[config.mk]
export PLATFORM = ihp-sg13g2
export DESIGN_NAME = imem_loader
export DESIGN_NICKNAME = d
export VERILOG_FILES = /design/src/rtl/imem_loader.sv
export SDC_FILE = /design/constraint.sdc
export NUM_CORES = 1
export LEC_CHECK = 0
export BUFFER_PORTS_ARGS = -buffer_cell sg13g2_buf_2
export CORE_MARGIN = 20
export CORE_UTILIZATION = 57
export CTS_CLUSTER_DIAMETER = 150
export DETAILED_ROUTE_END_ITERATION = 7
export MAX_ROUTING_LAYER = Metal4
export PLACE_DENSITY = 0.8
export SYNTH_ARGS = -nofsm -noshare
export SYNTH_HDL_FRONTEND = slang
export SYNTH_SLANG_ARGS = --single-unit
export TNS_END_PERCENT = 30
[constraint.sdc]
create_clock -name clk -period 3.3 [get_ports clk]
set_clock_uncertainty 0.05 [all_clocks]
set_input_delay 0.165 -clock clk [delete_from_list [all_inputs] [get_ports clk]]
set_output_delay 0.165 -clock clk [all_outputs]
set_load 0.01 [all_outputs]
[src/rtl/imem_loader.sv]
// Streams a length-prefixed little-endian program image into instruction memory,
// holding the core in reset until every declared word has been consumed.
module imem_loader #(
    parameter logic [31:0] BASE_ADDR = 32'h0000_0000,
    parameter int          MAX_WORDS = 1024
) (
    input  logic        clk,
    input  logic        reset,
    input  logic [7:0]  ByteIn,
    input  logic        ByteValid,
    output logic        ByteReady,
    input  logic        Start,
    output logic        InstrWrite,
    output logic [31:0] WriteInst,
    output logic [31:0] WriteAdress,
    output logic        CoreReset,
    output logic        LoadDone,
    output logic        OverflowErr
);

    typedef enum logic [2:0] {S_LEN0, S_LEN1, S_DATA, S_WRITE, S_DONE} state_t;

    localparam logic [31:0] MAX_W = 32'(MAX_WORDS);

    state_t      state_q;
    logic [15:0] count_q;
    logic [15:0] word_idx_q;
    logic [1:0]  byte_idx_q;
    logic [23:0] word_q;
    logic        ready_q, iwr_q, core_rst_q, done_q, ovf_q;
    logic [31:0] winst_q, waddr_q;

    logic        xfer;
    logic [15:0] count_d;
    logic [16:0] word_idx_d;
    logic [31:0] waddr_d;

    assign xfer       = ByteValid & ready_q;
    assign count_d    = {ByteIn, count_q[7:0]};
    assign word_idx_d = {1'b0, word_idx_q} + 17'd1;
    assign waddr_d    = BASE_ADDR + {14'd0, word_idx_q, 2'b00};

    always_ff @(posedge clk or posedge reset) begin
        if (reset) begin
            state_q    <= S_LEN0;
            count_q    <= '0;
            word_idx_q <= '0;
            byte_idx_q <= '0;
            word_q     <= '0;
            ready_q    <= 1'b1;
            iwr_q      <= 1'b0;
            winst_q    <= '0;
            waddr_q    <= BASE_ADDR;
            core_rst_q <= 1'b1;
            done_q     <= 1'b0;
            ovf_q      <= 1'b0;
        end else begin
            iwr_q <= 1'b0;
            unique case (state_q)
                S_LEN0: if (xfer) begin
                    count_q[7:0] <= ByteIn;
                    state_q      <= S_LEN1;
                end
                S_LEN1: if (xfer) begin
                    count_q[15:8] <= ByteIn;
                    ovf_q         <= ovf_q | ({16'd0, count_d} > MAX_W);
                    if (count_d == 16'd0) begin
                        state_q    <= S_DONE;
                        ready_q    <= 1'b0;
                        core_rst_q <= 1'b0;
                        done_q     <= 1'b1;
                    end else begin
                        state_q <= S_DATA;
                    end
                end
                S_DATA: if (xfer) begin
                    byte_idx_q <= byte_idx_q + 2'd1;
                    case (byte_idx_q)
                        2'd0: word_q[7:0]   <= ByteIn;
                        2'd1: word_q[15:8]  <= ByteIn;
                        2'd2: word_q[23:16] <= ByteIn;
                        default: begin
                            // Last byte goes straight into the write register.
                            state_q <= S_WRITE;
                            ready_q <= 1'b0;
                            iwr_q   <= ({16'd0, word_idx_q} < MAX_W);
                            winst_q <= {ByteIn, word_q};
                            waddr_q <= waddr_d;
                        end
                    endcase
                end
                S_WRITE: begin
                    word_idx_q <= word_idx_d[15:0];
                    if (word_idx_d == {1'b0, count_q}) begin
                        state_q    <= S_DONE;
                        core_rst_q <= 1'b0;
                        done_q     <= 1'b1;
                    end else begin
                        state_q <= S_DATA;
                        ready_q <= 1'b1;
                    end
                end
                S_DONE: if (Start) begin
                    state_q    <= S_LEN0;
                    ready_q    <= 1'b1;
                    core_rst_q <= 1'b1;
                    done_q     <= 1'b0;
                    ovf_q      <= 1'b0;
                    word_idx_q <= '0;
                    byte_idx_q <= '0;
                end
                default: state_q <= S_LEN0;
            endcase
        end
    end

    assign ByteReady   = ready_q;
    assign InstrWrite  = iwr_q;
    assign WriteInst   = winst_q;
    assign WriteAdress = waddr_q;
    assign CoreReset   = core_rst_q;
    assign LoadDone    = done_q;
    assign OverflowErr = ovf_q;

endmodule
=== Word level (Yosys, flattened, before mapping) ===
Cells that the tools add are included.

* Bits in registers: 114
* Output and inout port bits: 69

* Reduce and logical (&&, ||, !) cells: 21
* Bitwise operators: 3
* $add $sub $neg: 2
* Eq/ne operators: 15
* Magnitude comparators: 2
* Mux-type cells: 32

{| class="wikitable"
|+ Operator list
! cell !! count
|-
| $pmux 16 s2 || 1
|-
| $mux 3 || 7
|-
| $reduce_and 3->1 || 6
|-
| $add 16x1->17 const B || 1
|-
| $eq 17x16->1 || 1
|-
| $gt 16x11->1 const B || 1
|-
| $logic_not 16->1 || 1
|-
| $lt 16x11->1 const B || 1
|-
| $mux 16 || 1
|-
| $ne 2x2->1 const B || 8
|-
| $mux 1 || 15
|-
| $pmux 3 s5 || 1
|-
| $reduce_and 5->1 || 2
|-
| $reduce_and 7->1 || 1
|-
| $eq 3x2->1 const B || 2
|-
| $pmux 1 s3 || 2
|-
| $reduce_and 2->1 || 3
|-
| $reduce_bool 2->1 || 3
|-
| $mux 2 || 2
|-
| $pmux 1 s4 || 1
|-
| $pmux 2 s2 || 1
|-
| $reduce_bool 4->1 || 1
|-
| $eq 3x1->1 const B || 1
|-
| $eq 3x3->1 const B || 1
|-
| 11 further kinds || 11
|}

=== Logic depth before layout (Yosys ltp) ===
Gate-level depths: netlist of run 1.

* Depth after elaboration: 5
* Mapped depth: 10

=== Worst setup path after synthesis of run 1 ===
No wires, ideal clock.

* Path type: reg-to-reg
* Start point: register word_idx_q[9]
* End point: register ready_q, in the netlist ByteReady
* Path slack: 1728 ps
* Path buffers: 2
* Stages on the path, launching flop included: 9
* Arrival: 1392 ps
* Clock period less this slack: 1572 ps
* Cells stage by stage: dfrbpq_1 buf_16 nand4_1 nor4_2 xnor2_1 a221oi_1 or4_1 buf_4 o21ai_1

* Longest elaborated chain between the ends: 4

{| class="wikitable"
|+ Ends and longest elaborated chain
! element !! line !! text
|-
| start, declared || 27 || <nowiki>logic [15:0] word_idx_q;</nowiki>
|-
| start signal, assigned || 93 || <nowiki>word_idx_q <= word_idx_d[15:0];</nowiki>
|-
| $add 16x1->17 || 40 || <nowiki>assign word_idx_d = {1'b0, word_idx_q} + 17'd1;</nowiki>
|-
| $eq 17x16->1 || 94 || <nowiki>if (word_idx_d == {1'b0, count_q}) begin</nowiki>
|-
| $ne 2x2->1 (no source line) || -- ||
|-
| $reduce_and 7->1 (no source line) || -- ||
|-
| end signal, assigned || 50 || <nowiki>ready_q <= 1'b1;</nowiki>
|-
| end signal, assigned || 100 || <nowiki>ready_q <= 1'b1;</nowiki>
|-
| end signal, assigned || 105 || <nowiki>ready_q <= 1'b1;</nowiki>
|-
| end, declared || 30 || <nowiki>logic ready_q, iwr_q, core_rst_q, done_q, ovf_q;</nowiki>
|}

No other way between the ends.
A chain may end at the register's enable or synchronous reset.

=== Final worst setup path of run 1 ===
* Start point: register word_idx_q[4]
* End point: register ready_q, in the netlist ByteReady

The elaborated chain is that of the path after synthesis.

==> flow_summary_export.csv, run 1 <==
group,metric,value,unit
logic_synthesis,synth_commonest_cells,"114 x dfrbpq_1, 92 x mux2_1, 49 x buf_1",
setup_path,crit_path_max_fanout,8,
logic_synthesis,synth_comb_area_leader,"multiplexers",
global_route,grt_util_all_layers,11.6,%
timing,setup_viol,0,
logic_synthesis,avgSynthCellArea,20.5,µm²
layout,fillerInstances,762,
logic_synthesis,syn_area,10000,µm²
floorplanning,die_area,29700,µm²
worst_hold_path,worstHoldPathType,"input pin to register",
routing,num_vias,3906,
logic_synthesis,ys_seq_elements,114,
timing,relSlewSlack,66.7,%
timing,finalSetupTns,0,ps
logic_synthesis,seq_area_frac_synth,55.9,%
timing,fin_ws,1270,ps
run_status,status,"finished with violations",
setup_path,critical-path-top-delay-family,"simple AND/OR/NAND/NOR gates",
pwr,power.density,357,nW/µm²
global_route,antenna_found_initial,0,
routing,wl,18000,µm
logic_synthesis,yosysMostFrequentCell,"dfrbpq_1",
setup_path,critical_path.cell_chain,"nand4_1 > nor2_1 > mux2_1 > a221oi_1 > nand4_1 > o21ai_1",
cts,cts_setup_buffers,0,
floorplanning,fp.dieW,172,µm
logic_synthesis,synthDistinctLibCells,33,
logic_synthesis,synth_compound_area_share,5.95,%
cts,numCtsBuffers,49,
logic_synthesis,synth.top_cell.area_share,55.9,%
routing,wl_metal4,505,µm
timing,hold_viol,0,
timing,period_share,61.5,%
layout,drive_above_1_share,19.1,%
floorplanning,io_pins,81,
floorplanning,die_h,172,µm
place,place_inst,539,
setup_path,critical-path-max-stage-delay,380,ps
pwr,vdd_ir_drop_max,3690,µV
place,dp_slack,1270,ps
timing,drv_fanout,1,
routing,metal3_length,7940,µm
floorplanning,tap-cell-count,0,
setup_path,cpMostUsedCell,"nand4_1",
pwr,leakagePower,0.426,µW
setup_path,arrival,2250,ps
place,port_buffers,64,
logic_synthesis,yosysWarnings,1,
layout,layout.cells.non_filler,611,
logic_synthesis,netlist_instances,488,
layout,area_delta_synth_final,13.9,%
routing,wl_metal2,9550,µm
layout,n_antenna_cell,0,
timing,tightest_slew,834,ps
setup_path,critical_path_required,3520,ps
cts,h-tree-depth,5,
logic_synthesis,synth.area.mux_share,16.9,%
cts,clk_pin_slew,40,ps
logic_synthesis,synthSimpleGateAreaFrac,11.6,%
run_status,violations,"fanout limit",
setup_path,crit_buf_inv,0,
logic_synthesis,synth_xor_area_share,2.47,%
setup_path,endpoint_kind,"register",
floorplanning,start_util,58.9,%
timing,rsz0062_at_grt,"false",
cts,max-clock-path-buffers,3,
logic_synthesis,synthTopCellsByArea,"dfrbpq_1 56%, mux2_1 17%, buf_1 3.6%",
cts,cts_tree,"built",
routing,wl_per_cell,29.5,µm
timing,finalCriticalPeriod,2030,ps
routing,drtIter0Drc,181,
cts,clk_latency,420,ps
layout,nets,611,
run,max-cap-violations,0,
routing,firstDrtPassIters,4,
routing,final_antenna_net_count,0,
pwr,total_power,4070,µW
logic_synthesis,ys.flop_type,"dfrbpq_1",
setup_path,worstSetupPathType,"register to register",
place,gp_congestion,0.652,
setup_path,slowest_stage,"nand4_1",
logic_synthesis,synth_top_area_cell,"dfrbpq_1",
cts,cts_resized,0,
timing,slew_viol_final,0,
setup_path,crit_path_start_kind,"register",
cts,hold_buffers,9,
routing,drc,0,
place,place_hpwl,12900,µm
timing,max_freq,492,MHz
cts,cts_num_sinks,114,
floorplanning,core.rowCount,34,
global_route,grt-ovfl-total,0,
global_route,grt_pass1_wl,27900,µm
global_route,grt_pass1_vias,4038,
floorplanning,core_area,17000,µm²
global_route,grt_max_degree,17,
routing,viasPerCell,6.39,
cts,ctsRootBufferMaster,"buf_4",
## area by class of cell
class / instances / area, µm² / share of cell area (%)
multi-input cells: 295 / 3690 / 32.4
repair buffers: 111 / 1010 / 8.82
flip-flops and latches: 114 / 5580 / 49.0
clock buffers: 49 / 856 / 7.52
inverters: 12 / 65.3 / 0.573
tie cells: 16 / 116 / 1.02
clock inverters: 14 / 76.2 / 0.669
## cells in the final DEF, fill, tap and decap left out, drive strengths merged, types with 3 or more instances in the layout
master / count
a21o: 6
a21oi: 14
a221oi: 3
and2: 10
and3: 4
and4: 3
buf: 151
dfrbpq: 114
dlygate4sd3: 9
inv: 26
mux2: 93
nand2: 17
nand2b: 10
nand3: 14
nand3b: 3
nand4: 9
nor2: 25
nor2b: 5
nor3: 13
nor4: 7
o21ai: 36
tielo: 16
xnor2: 11
xor2: 6
## path summary, 6_finish.rpt
path | start | to | slack [ps] | cells after the start
max in group asynchronous | reset | WriteInst[28]$_DFFE_PP0P_ | 2150 | 6
max reg2reg | word_idx_q[4]$_DFFE_PP0P_ | ByteReady$_DFFE_PP1P_ | 1270 | 6
min reg2reg | WriteAdress[13]$_DFFE_PP0P_ | WriteAdress[13]$_DFFE_PP0P_ | 270 | 1
max | word_idx_q[4]$_DFFE_PP0P_ | ByteReady$_DFFE_PP1P_ | 1270 | 6
min | ByteValid | state_q[0]$_DFFE_PP0P_ | 20 | 5
min in group asynchronous | reset | OverflowErr$_DFFE_PP0P_ | 120 | 2
## registers in the layout, summed over array words and instances (netlist names), 2 cells and up
name / count
count_q: 16
WriteInst: 32
state_q: 3
byte_idx_q: 2
word_q: 24
word_idx_q: 16
WriteAdress: 16
## kinds of logic (layout without fill, tap and decap cells)
family,after synthesis,in the layout
other cells,1,16
buf+inv,78,186
xor+xnor,17,17
simple gates,124,124
flops,114,114
compound gates,61,61
mux,93,93
## worst reg2reg max path, stage delays in order, from the launching register on
cell and delay, ps:
dfrbpq_1 260, nand4_1 380, nor2_1 290, mux2_1 220, a221oi_1 310, nand4_1 200, o21ai_1 160
## routing by layer
| metal | up-vias | GRT usage [%] | part of all wire [%] |
|---|---|---|---|
| Metal1 | 1984 | - | - |
| Metal2 | 1824 | 21.3 | 53 |
| Metal3 | 98 | 13.1 | 44 |
| Metal4 | 0 | 0 | 2.8 |
| Metal5 | - | - | 0 |
## through the flow
step	hold WS, ps	utilization (%)	area (µm²)
5_1_grt	33.6	67.1	11400
3_3_place_gp	256	60.8	10300
3_5_place_dp	257	60.8	10300
2_1_floorplan	249	-	10100
4_1_cts	9.20	67.1	11400
6_report	18.6	67.1	11400
## where the power goes
| part | total, µW | internal [µW] | switching (µW) |
|---|---|---|---|
| Clock | 1160 | 731 | 427 |
| Combinational | 555 | 271 | 284 |
| Sequential | 2360 | 2180 | 181 |
| Total | 4070 | 3180 | 891 |
(Power assumes the default switching activity.)
==> inputs of run 2 (changes only) <==
--- a/config.mk
+++ b/config.mk
@@ -5,13 +5,14 @@
 export SDC_FILE = /design/constraint.sdc
 export NUM_CORES = 1
 export LEC_CHECK = 0
+export ABC_AREA = 1
 export BUFFER_PORTS_ARGS = -buffer_cell sg13g2_buf_2
 export CORE_MARGIN = 20
-export CORE_UTILIZATION = 57
+export CORE_UTILIZATION = 51
 export CTS_CLUSTER_DIAMETER = 150
 export DETAILED_ROUTE_END_ITERATION = 7
 export MAX_ROUTING_LAYER = Metal4
-export PLACE_DENSITY = 0.8
+export PLACE_DENSITY = 0.76
 export SYNTH_ARGS = -nofsm -noshare
 export SYNTH_HDL_FRONTEND = slang
 export SYNTH_SLANG_ARGS = --single-unit
==> constraint.sdc (replaced) <==
create_clock -name clk -period 1.8 [get_ports clk]
set_clock_uncertainty 0.05 [all_clocks]
set_input_delay 0.09 -clock clk [delete_from_list [all_inputs] [get_ports clk]]
set_output_delay 0.09 -clock clk [all_outputs]
set_load 0.01 [all_outputs]
==> run 2 against run 1 <==
The flow finishes with violations (fanout limit, setup timing). Worst setup slack worse by 1400 ps. First-iteration DRC count increased by 22%. Highest routed layer unchanged. Largest cell class unchanged. Critical path depth is 14 higher. Count of clock-buffer cells in the layout stayed put. Final cell count increased by 21%. Register-to-register slack worse by 1400 ps. Via count is 9.8% higher. Critical path type unchanged. Clock power rose by 84%.
==> flow_summary_export.csv, run 2 <==
group,metric,value,unit
timing,slew_viol_final,0,
place,dp_slack,-97.4,ps
layout,final_core_util,66.4,%
routing,wl,18200,µm
layout,n_antenna_cell,0,
setup_path,worstSetupPathType,"register to register",
cts,clk_latency,420,ps
worst_hold_path,worstHoldPathType,"input pin to register",
cts,numCtsBuffers,49,
floorplanning,tap-cell-count,0,
layout,drive_above_1_share,19.1,%
place,place_inst,657,
floorplanning,core.rowCount,34,
global_route,grt_util_all_layers,11.2,%
global_route,grt-ovfl-total,0,
setup_path,critical_path_required,2050,ps
layout,multiInputGateArea,3140,µm²
logic_synthesis,avgSynthCellArea,17.1,µm²
setup_path,crit_path_max_fanout,2,
timing,finalCriticalPeriod,1970,ps
layout,fillerInstances,830,
routing,drtIter0Drc,220,
logic_synthesis,ys_seq_elements,114,
logic_synthesis,netlist_instances,542,
setup_path,crit_path_start_kind,"register",
cts,ctsRootBufferMaster,"buf_4",
timing,fin_ws,-170,ps
global_route,antenna_found_initial,0,
pwr,netSwitchingPower,2390,µW
timing,rsz0062_at_grt,"true",
setup_path,endpoint_kind,"register",
pwr,p_int,7110,µW
floorplanning,core_area,17300,µm²
timing,period_share,109,%
cts,cts_num_sinks,114,
timing,drv_fanout,1,
layout,largest_reg_flops,32,
cts,cts_tree,"built",
routing,firstDrtPassIters,6,
logic_synthesis,synth_top_area_cell,"dfrbpq_1",
cts,h-tree-depth,5,
pwr,pwr-share-clk,22.5,%
floorplanning,die_area,30600,µm²
timing,setup_viol,5,
place,port_buffers,64,
timing,relSlewSlack,87.6,%
floorplanning,die_h,175,µm
pwr,power.density,828,nW/µm²
run,max-cap-violations,0,
logic_synthesis,synth_commonest_cells,"143 x nand2_1, 114 x dfrbpq_1, 82 x o21ai_1",
global_route,grt_pass1_vias,4429,
layout,layout_commonest_cell,"nand2_1",
logic_synthesis,seq_area_frac_synth,60.2,%
routing,final_antenna_net_count,0,
routing,wl_per_cell,24.5,µm
logic_synthesis,yosysWarnings,1,
floorplanning,start_util,53.7,%
global_route,grt_pass1_wl,28900,µm
global_route,grt_max_degree,17,
logic_synthesis,synth.top_cell.area_share,60.2,%
layout,mostFrequentLayoutCells,"139 x nand2_1, 113 x dfrbpq_1, 82 x o21ai_1",
pwr,pwr-share-seq,55.7,%
place,gp_congestion,0.661,
pwr,total_power,9500,µW
timing,hold_viol,0,
routing,drc,0,
logic_synthesis,ys.flop_type,"dfrbpq_1",
logic_synthesis,synthTopCellsByArea,"dfrbpq_1 60%, nand2_1 11%, o21ai_1 8.0%",
floorplanning,io_pins,81,
timing,finalSetupTns,-764,ps
timing,max_freq,508,MHz
layout,regArea,5590,µm²
cts,clk_pin_slew,40,ps
pwr,vdd_ir_drop_max,11100,µV
floorplanning,fp.dieW,175,µm
routing,num_vias,4290,
pwr,swShare,25.2,%
setup_path,arrival,2220,ps
cts,max-clock-path-buffers,3,
run_status,status,"finished with violations",
run_status,violations,"fanout limit, setup timing",
layout,layout.cells.non_filler,742,
layout,nets,742,
timing,tightest_slew,310,ps
logic_synthesis,syn_area,9280,µm²
routing,viasPerCell,5.78,
place,place_hpwl,13100,µm
pwr,power_frac_comb,21.8,%
pwr,leakagePower,0.436,µW
logic_synthesis,synthDistinctLibCells,25,
layout,area_delta_synth_final,23.6,%
logic_synthesis,yosysMostFrequentCell,"nand2_1",
run 2: cell count changes after synthesis, moves of 7 or more:
cell | before | now
a21oi_1 | 14 | 7
and2_1 | 10 | 1
buf_1 | 49 | 35
inv_1 | 12 | 51
mux2_1 | 92 | 24
nand2_1 | 17 | 143
nand2b_1 | 10 | 2
nand3_1 | 14 | 24
nor3_1 | 13 | 6
o21ai_1 | 36 | 82
run 2: per-layer routing:
layer / track usage, % / vias up / routed length, µm
Metal5: - / - / 0
Metal4: 0 / 0 / 470
Metal3: 12.5 / 93 / 7660
Metal2: 20.8 / 1963 / 10000
Metal1: - / 2234 / -
run 2: layout make-up:
class / instances / area share (%)
Multi-Input combinational cell: 340 / 27.4
Clock inverter: 14 / 0.664
Sequential cell: 114 / 48.7
Clock buffer: 49 / 7.46
Tie cell: 16 / 1.01
Inverter: 51 / 2.47
Timing Repair Buffer: 158 / 12.3
run 2: worst max-delay path: stages, from the launching register on:
cell and delay (ps):
dfrbpq_2 190, nand2_2 60, nor3_2 130, nand4_1 180, buf_1 110, buf_1 70
buf_1 60, buf_2 80, nand2_2 50, xnor2_1 60, nor2_1 60, nand3_1 100
nor2_2 80, nand3_1 120, nor2_1 80, nand2_1 50, nor2b_1 60, nand3_1 100
nand2_1 50, nand2_1 50, nand2_1 40
run 2: power groups by stage:
stage / combinational, µW / clock (µW) / sequential [µW]
after floorplan: 1240 / 0 / 5290
after global placement: 1930 / 0 / 5290
after detailed placement: 1990 / 0 / 5310
after CTS: 2040 / 2150 / 5290
after global routing: 2330 / 2290 / 5370
final: 2070 / 2140 / 5290
run 2: path summary, 6_finish.rpt:
path	slack, ps	from	cells past startpoint	end
hold reg to reg	240	WriteAdress[6]$_DFFE_PP0P_	2	WriteAdress[6]$_DFFE_PP0P_
max in group asynchronous	870	reset	5	WriteInst[29]$_DFFE_PP0P_
hold / removal	60	ByteIn[1]	4	count_q[9]$_DFFE_PP0P_
setup reg to reg	-170	word_idx_q[0]$_DFFE_PP0P_	20	ByteReady$_DFFE_PP1P_
setup / recovery	-170	word_idx_q[0]$_DFFE_PP0P_	20	ByteReady$_DFFE_PP1P_
min in group asynchronous	270	reset	3	byte_idx_q[1]$_DFFE_PP0P_
run 2: cells by family after synthesis:
group	count (synthesis)	share of synthesized area [%]
other	1	0.0782
muxes	24	4.69
buffers and inverters	87	6.22
xor gates and xnor gates	9	1.41
AOI/OAI and AO/OA	93	9.21
and+or+nand+nor	214	18.2
DFF	114	60.2
run 2: through the flow:
step	hold slack [ps]	instance area [µm²]
2_1_floorplan	119	9390
4_1_cts	53.2	11400
3_5_place_dp	217	10200
5_1_grt	56.0	11500
6_report	64.0	11500
3_3_place_gp	215	10200
run 2: timing repair:
item,CTS,global route
resized for setup,2,9
pin swaps,3,19
setup endpoints to repair,5,6
setup buffers,4,7
hold buffers,11,0
endpoints found under the hold margin,38,0
==> inputs of run 3 (changes only) <==
--- a/config.mk
+++ b/config.mk
@@ -8,11 +8,12 @@
 export ABC_AREA = 1
 export BUFFER_PORTS_ARGS = -buffer_cell sg13g2_buf_2
 export CORE_MARGIN = 20
-export CORE_UTILIZATION = 51
+export CORE_UTILIZATION = 52
+export CTS_BUF_LIST = sg13g2_buf_8
 export CTS_CLUSTER_DIAMETER = 150
 export DETAILED_ROUTE_END_ITERATION = 7
 export MAX_ROUTING_LAYER = Metal4
-export PLACE_DENSITY = 0.76
+export PLACE_DENSITY = 0.77
 export SYNTH_ARGS = -nofsm -noshare
 export SYNTH_HDL_FRONTEND = slang
 export SYNTH_SLANG_ARGS = --single-unit
==> run 3 against run 2 <==
The run still ends with fanout limit, setup timing unresolved. Final cell count decreased by 2.2%. Total power increased by 7.9%. Utilization increased by 0.96 points. First-iteration DRC count decreased by 3.6%. Cell area increased by 0.73%.
==> flow_summary_export.csv, run 3 (synthesized netlist as in run 2, its figures left out) <==
group,metric,value,unit
setup_path,critical_path_required,1920,ps
setup_path,r2r-start,"word_idx_q[2]$_DFFE_PP0P_",
setup_path,reg2regPathDepth,17,
layout,nets,726,
layout,drive_above_1_share,18.9,%
timing,fin_ws,-184,ps
routing,wl_per_cell,25.0,µm
timing,period_share,110,%
timing,rsz0062_at_grt,"true",
global_route,grtUsagemetal4,0.134,%
layout,area_delta_synth_final,24.5,%
timing,finalCriticalPeriod,1980,ps
routing,final_antenna_net_count,0,
layout,final_core_util,67.4,%
place,place_hpwl,13300,µm
floorplanning,io_pins,81,
global_route,grt_use_metal3,12.3,%
setup_path,crit_path_max_fanout,3,
global_route,grt_pass1_vias,4393,
timing,slew_viol_final,0,
cts,numCtsBuffers,49,
cts,h-tree-depth,5,
cts,cts_num_sinks,114,
place,port_buffers,64,
worst_hold_path,worstHoldPathType,"input pin to register",
pwr,leakagePower,0.432,µW
floorplanning,die_area,30100,µm²
place,gp_congestion,0.682,
global_route,antenna_found_initial,0,
timing,fin_hold_ws,51.4,ps
routing,firstDrtPassIters,4,
layout,layout.cells.non_filler,726,
timing,max_freq,504,MHz
cts,ctsRootBufferMaster,"buf_8",
layout,n_antenna_cell,0,
routing,wl_metal4,580,µm
run_status,violations,"fanout limit, setup timing",
routing,metal3_length,7670,µm
layout,fillerInstances,797,
routing,wl,18200,µm
floorplanning,core.rowCount,34,
timing,tightest_slew,291,ps
pwr,vdd_ir_drop_max,8820,µV
setup_path,worstSetupPathType,"register to register",
routing,drc,0,
setup_path,crit_start,"word_idx_q[2]$_DFFE_PP0P_",
timing,drv_fanout,1,
setup_path,r2r_end,"LoadDone$_DFFE_PP0P_",
floorplanning,tap-cell-count,0,
worst_hold_path,min_from,"ByteValid",
place,place_inst,652,
routing,wl_metal2,9910,µm
floorplanning,die_h,174,µm
layout,layout_commonest_cell,"nand2_1",
routing,num_vias,4306,
global_route,grt_pass1_wl,28900,µm
setup_path,endpoint_kind,"register",
floorplanning,fp.dieW,174,µm
setup_path,arrival,2100,ps
global_route,top_usage_layer,"Metal2",
global_route,grt-ovfl-total,0,
setup_path,r2r_setup_slack,-180,ps
pwr,power.density,887,nW/µm²
cts,max-clock-path-buffers,3,
cts,clk_pin_slew,20,ps
layout,mostFrequentLayoutCells,"140 x nand2_1, 113 x dfrbpq_1, 82 x o21ai_1",
layout,largest_reg_flops,32,
setup_path,endpoint,"LoadDone$_DFFE_PP0P_",
global_route,grt_util_metal2,21.5,%
setup_path,crit_path_start_kind,"register",
floorplanning,start_util,54.1,%
global_route,grt_util_all_layers,11.4,%
cts,cts_tree,"built",
run_status,status,"finished with violations",
routing,viasPerCell,5.93,
cts,clk_latency,300,ps
global_route,grt_max_degree,17,
pwr,total_power,10300,µW
timing,relSlewSlack,88.4,%
run,max-cap-violations,0,
floorplanning,core_area,17100,µm²
timing,setup_viol,5,
timing,finalSetupTns,-695,ps
timing,hold_viol,0,
routing,drtIter0Drc,212,
-- run 3: area by class of cell --
type	count	area (µm²)	share of cell area [%]
Sequential cell	114	5590	48.3
Multi-Input combinational cell	340	3140	27.2
Timing Repair Buffer	142	1200	10.4
Clock buffer	49	1160	10.0
Inverter	51	283	2.45
Tie cell	16	116	1.00
Clock inverter	14	76.2	0.659
-- run 3: what timing repair did --
| action | CTS | global route |
|---|---|---|
| pin swaps | 6 | 8 |
| resized for setup | 4 | 5 |
| setup endpoints to repair | 4 | 5 |
| hold endpoints to repair | 5 | 0 |
| hold buffers | 5 | 0 |
| setup buffers | 1 | 5 |
-- run 3: how the worst min path moves through the flow --
| stage | end | depth (start not counted) | slack (ps) |
|---|---|---|---|
| 2_1_floorplan | OverflowErr$_DFFE_PP0P_ | 1 | 120 |
| 3_3_place_gp | OverflowErr$_DFFE_PP0P_ | 2 | 210 |
| 3_5_place_dp | OverflowErr$_DFFE_PP0P_ | 2 | 220 |
| 4_1_cts | state_q[0]$_DFFE_PP0P_ | 4 | 30 |
| 5_1_grt | state_q[0]$_DFFE_PP0P_ | 4 | 50 |
| 6_report | state_q[0]$_DFFE_PP0P_ | 4 | 50 |
-- run 3: through the flow --
step | cell area, µm² | worst slack, ps
after floorplan | 9390 | 47.2
after global placement | 10200 | -10.9
after detailed placement | 10200 | -121
after CTS | 11500 | -90.3
after global routing | 11600 | -305
final | 11600 | -184
-- run 3: per-layer routing --
layer	part of all wire, %	vias up
Metal5	0	-
Metal4	3.2	0
Metal3	42	108
Metal2	55	2007
Metal1	-	2191
-- run 3: report_power, final --
part | internal, µW | switching, µW | total, µW
Combinational | 849 | 1190 | 2040
Clock | 2010 | 905 | 2910
Sequential | 4890 | 404 | 5300
Total | 7750 | 2500 | 10300
-- run 3: worst max-delay path, stage by stage, from the launching register on --
cell and delay, ps:
dfrbpq_1 190, inv_2 40, nor3_2 110, buf_1 100, nand3_1 140, buf_1 110, nand2_1 40, nand2_1 100
xnor2_1 130, nor2_1 80, nand3_1 100, nor2_2 70, nand3_1 130, nor3_2 90, nand3_1 120, nand2_2 70
nand3_1 120, nand2_1 70
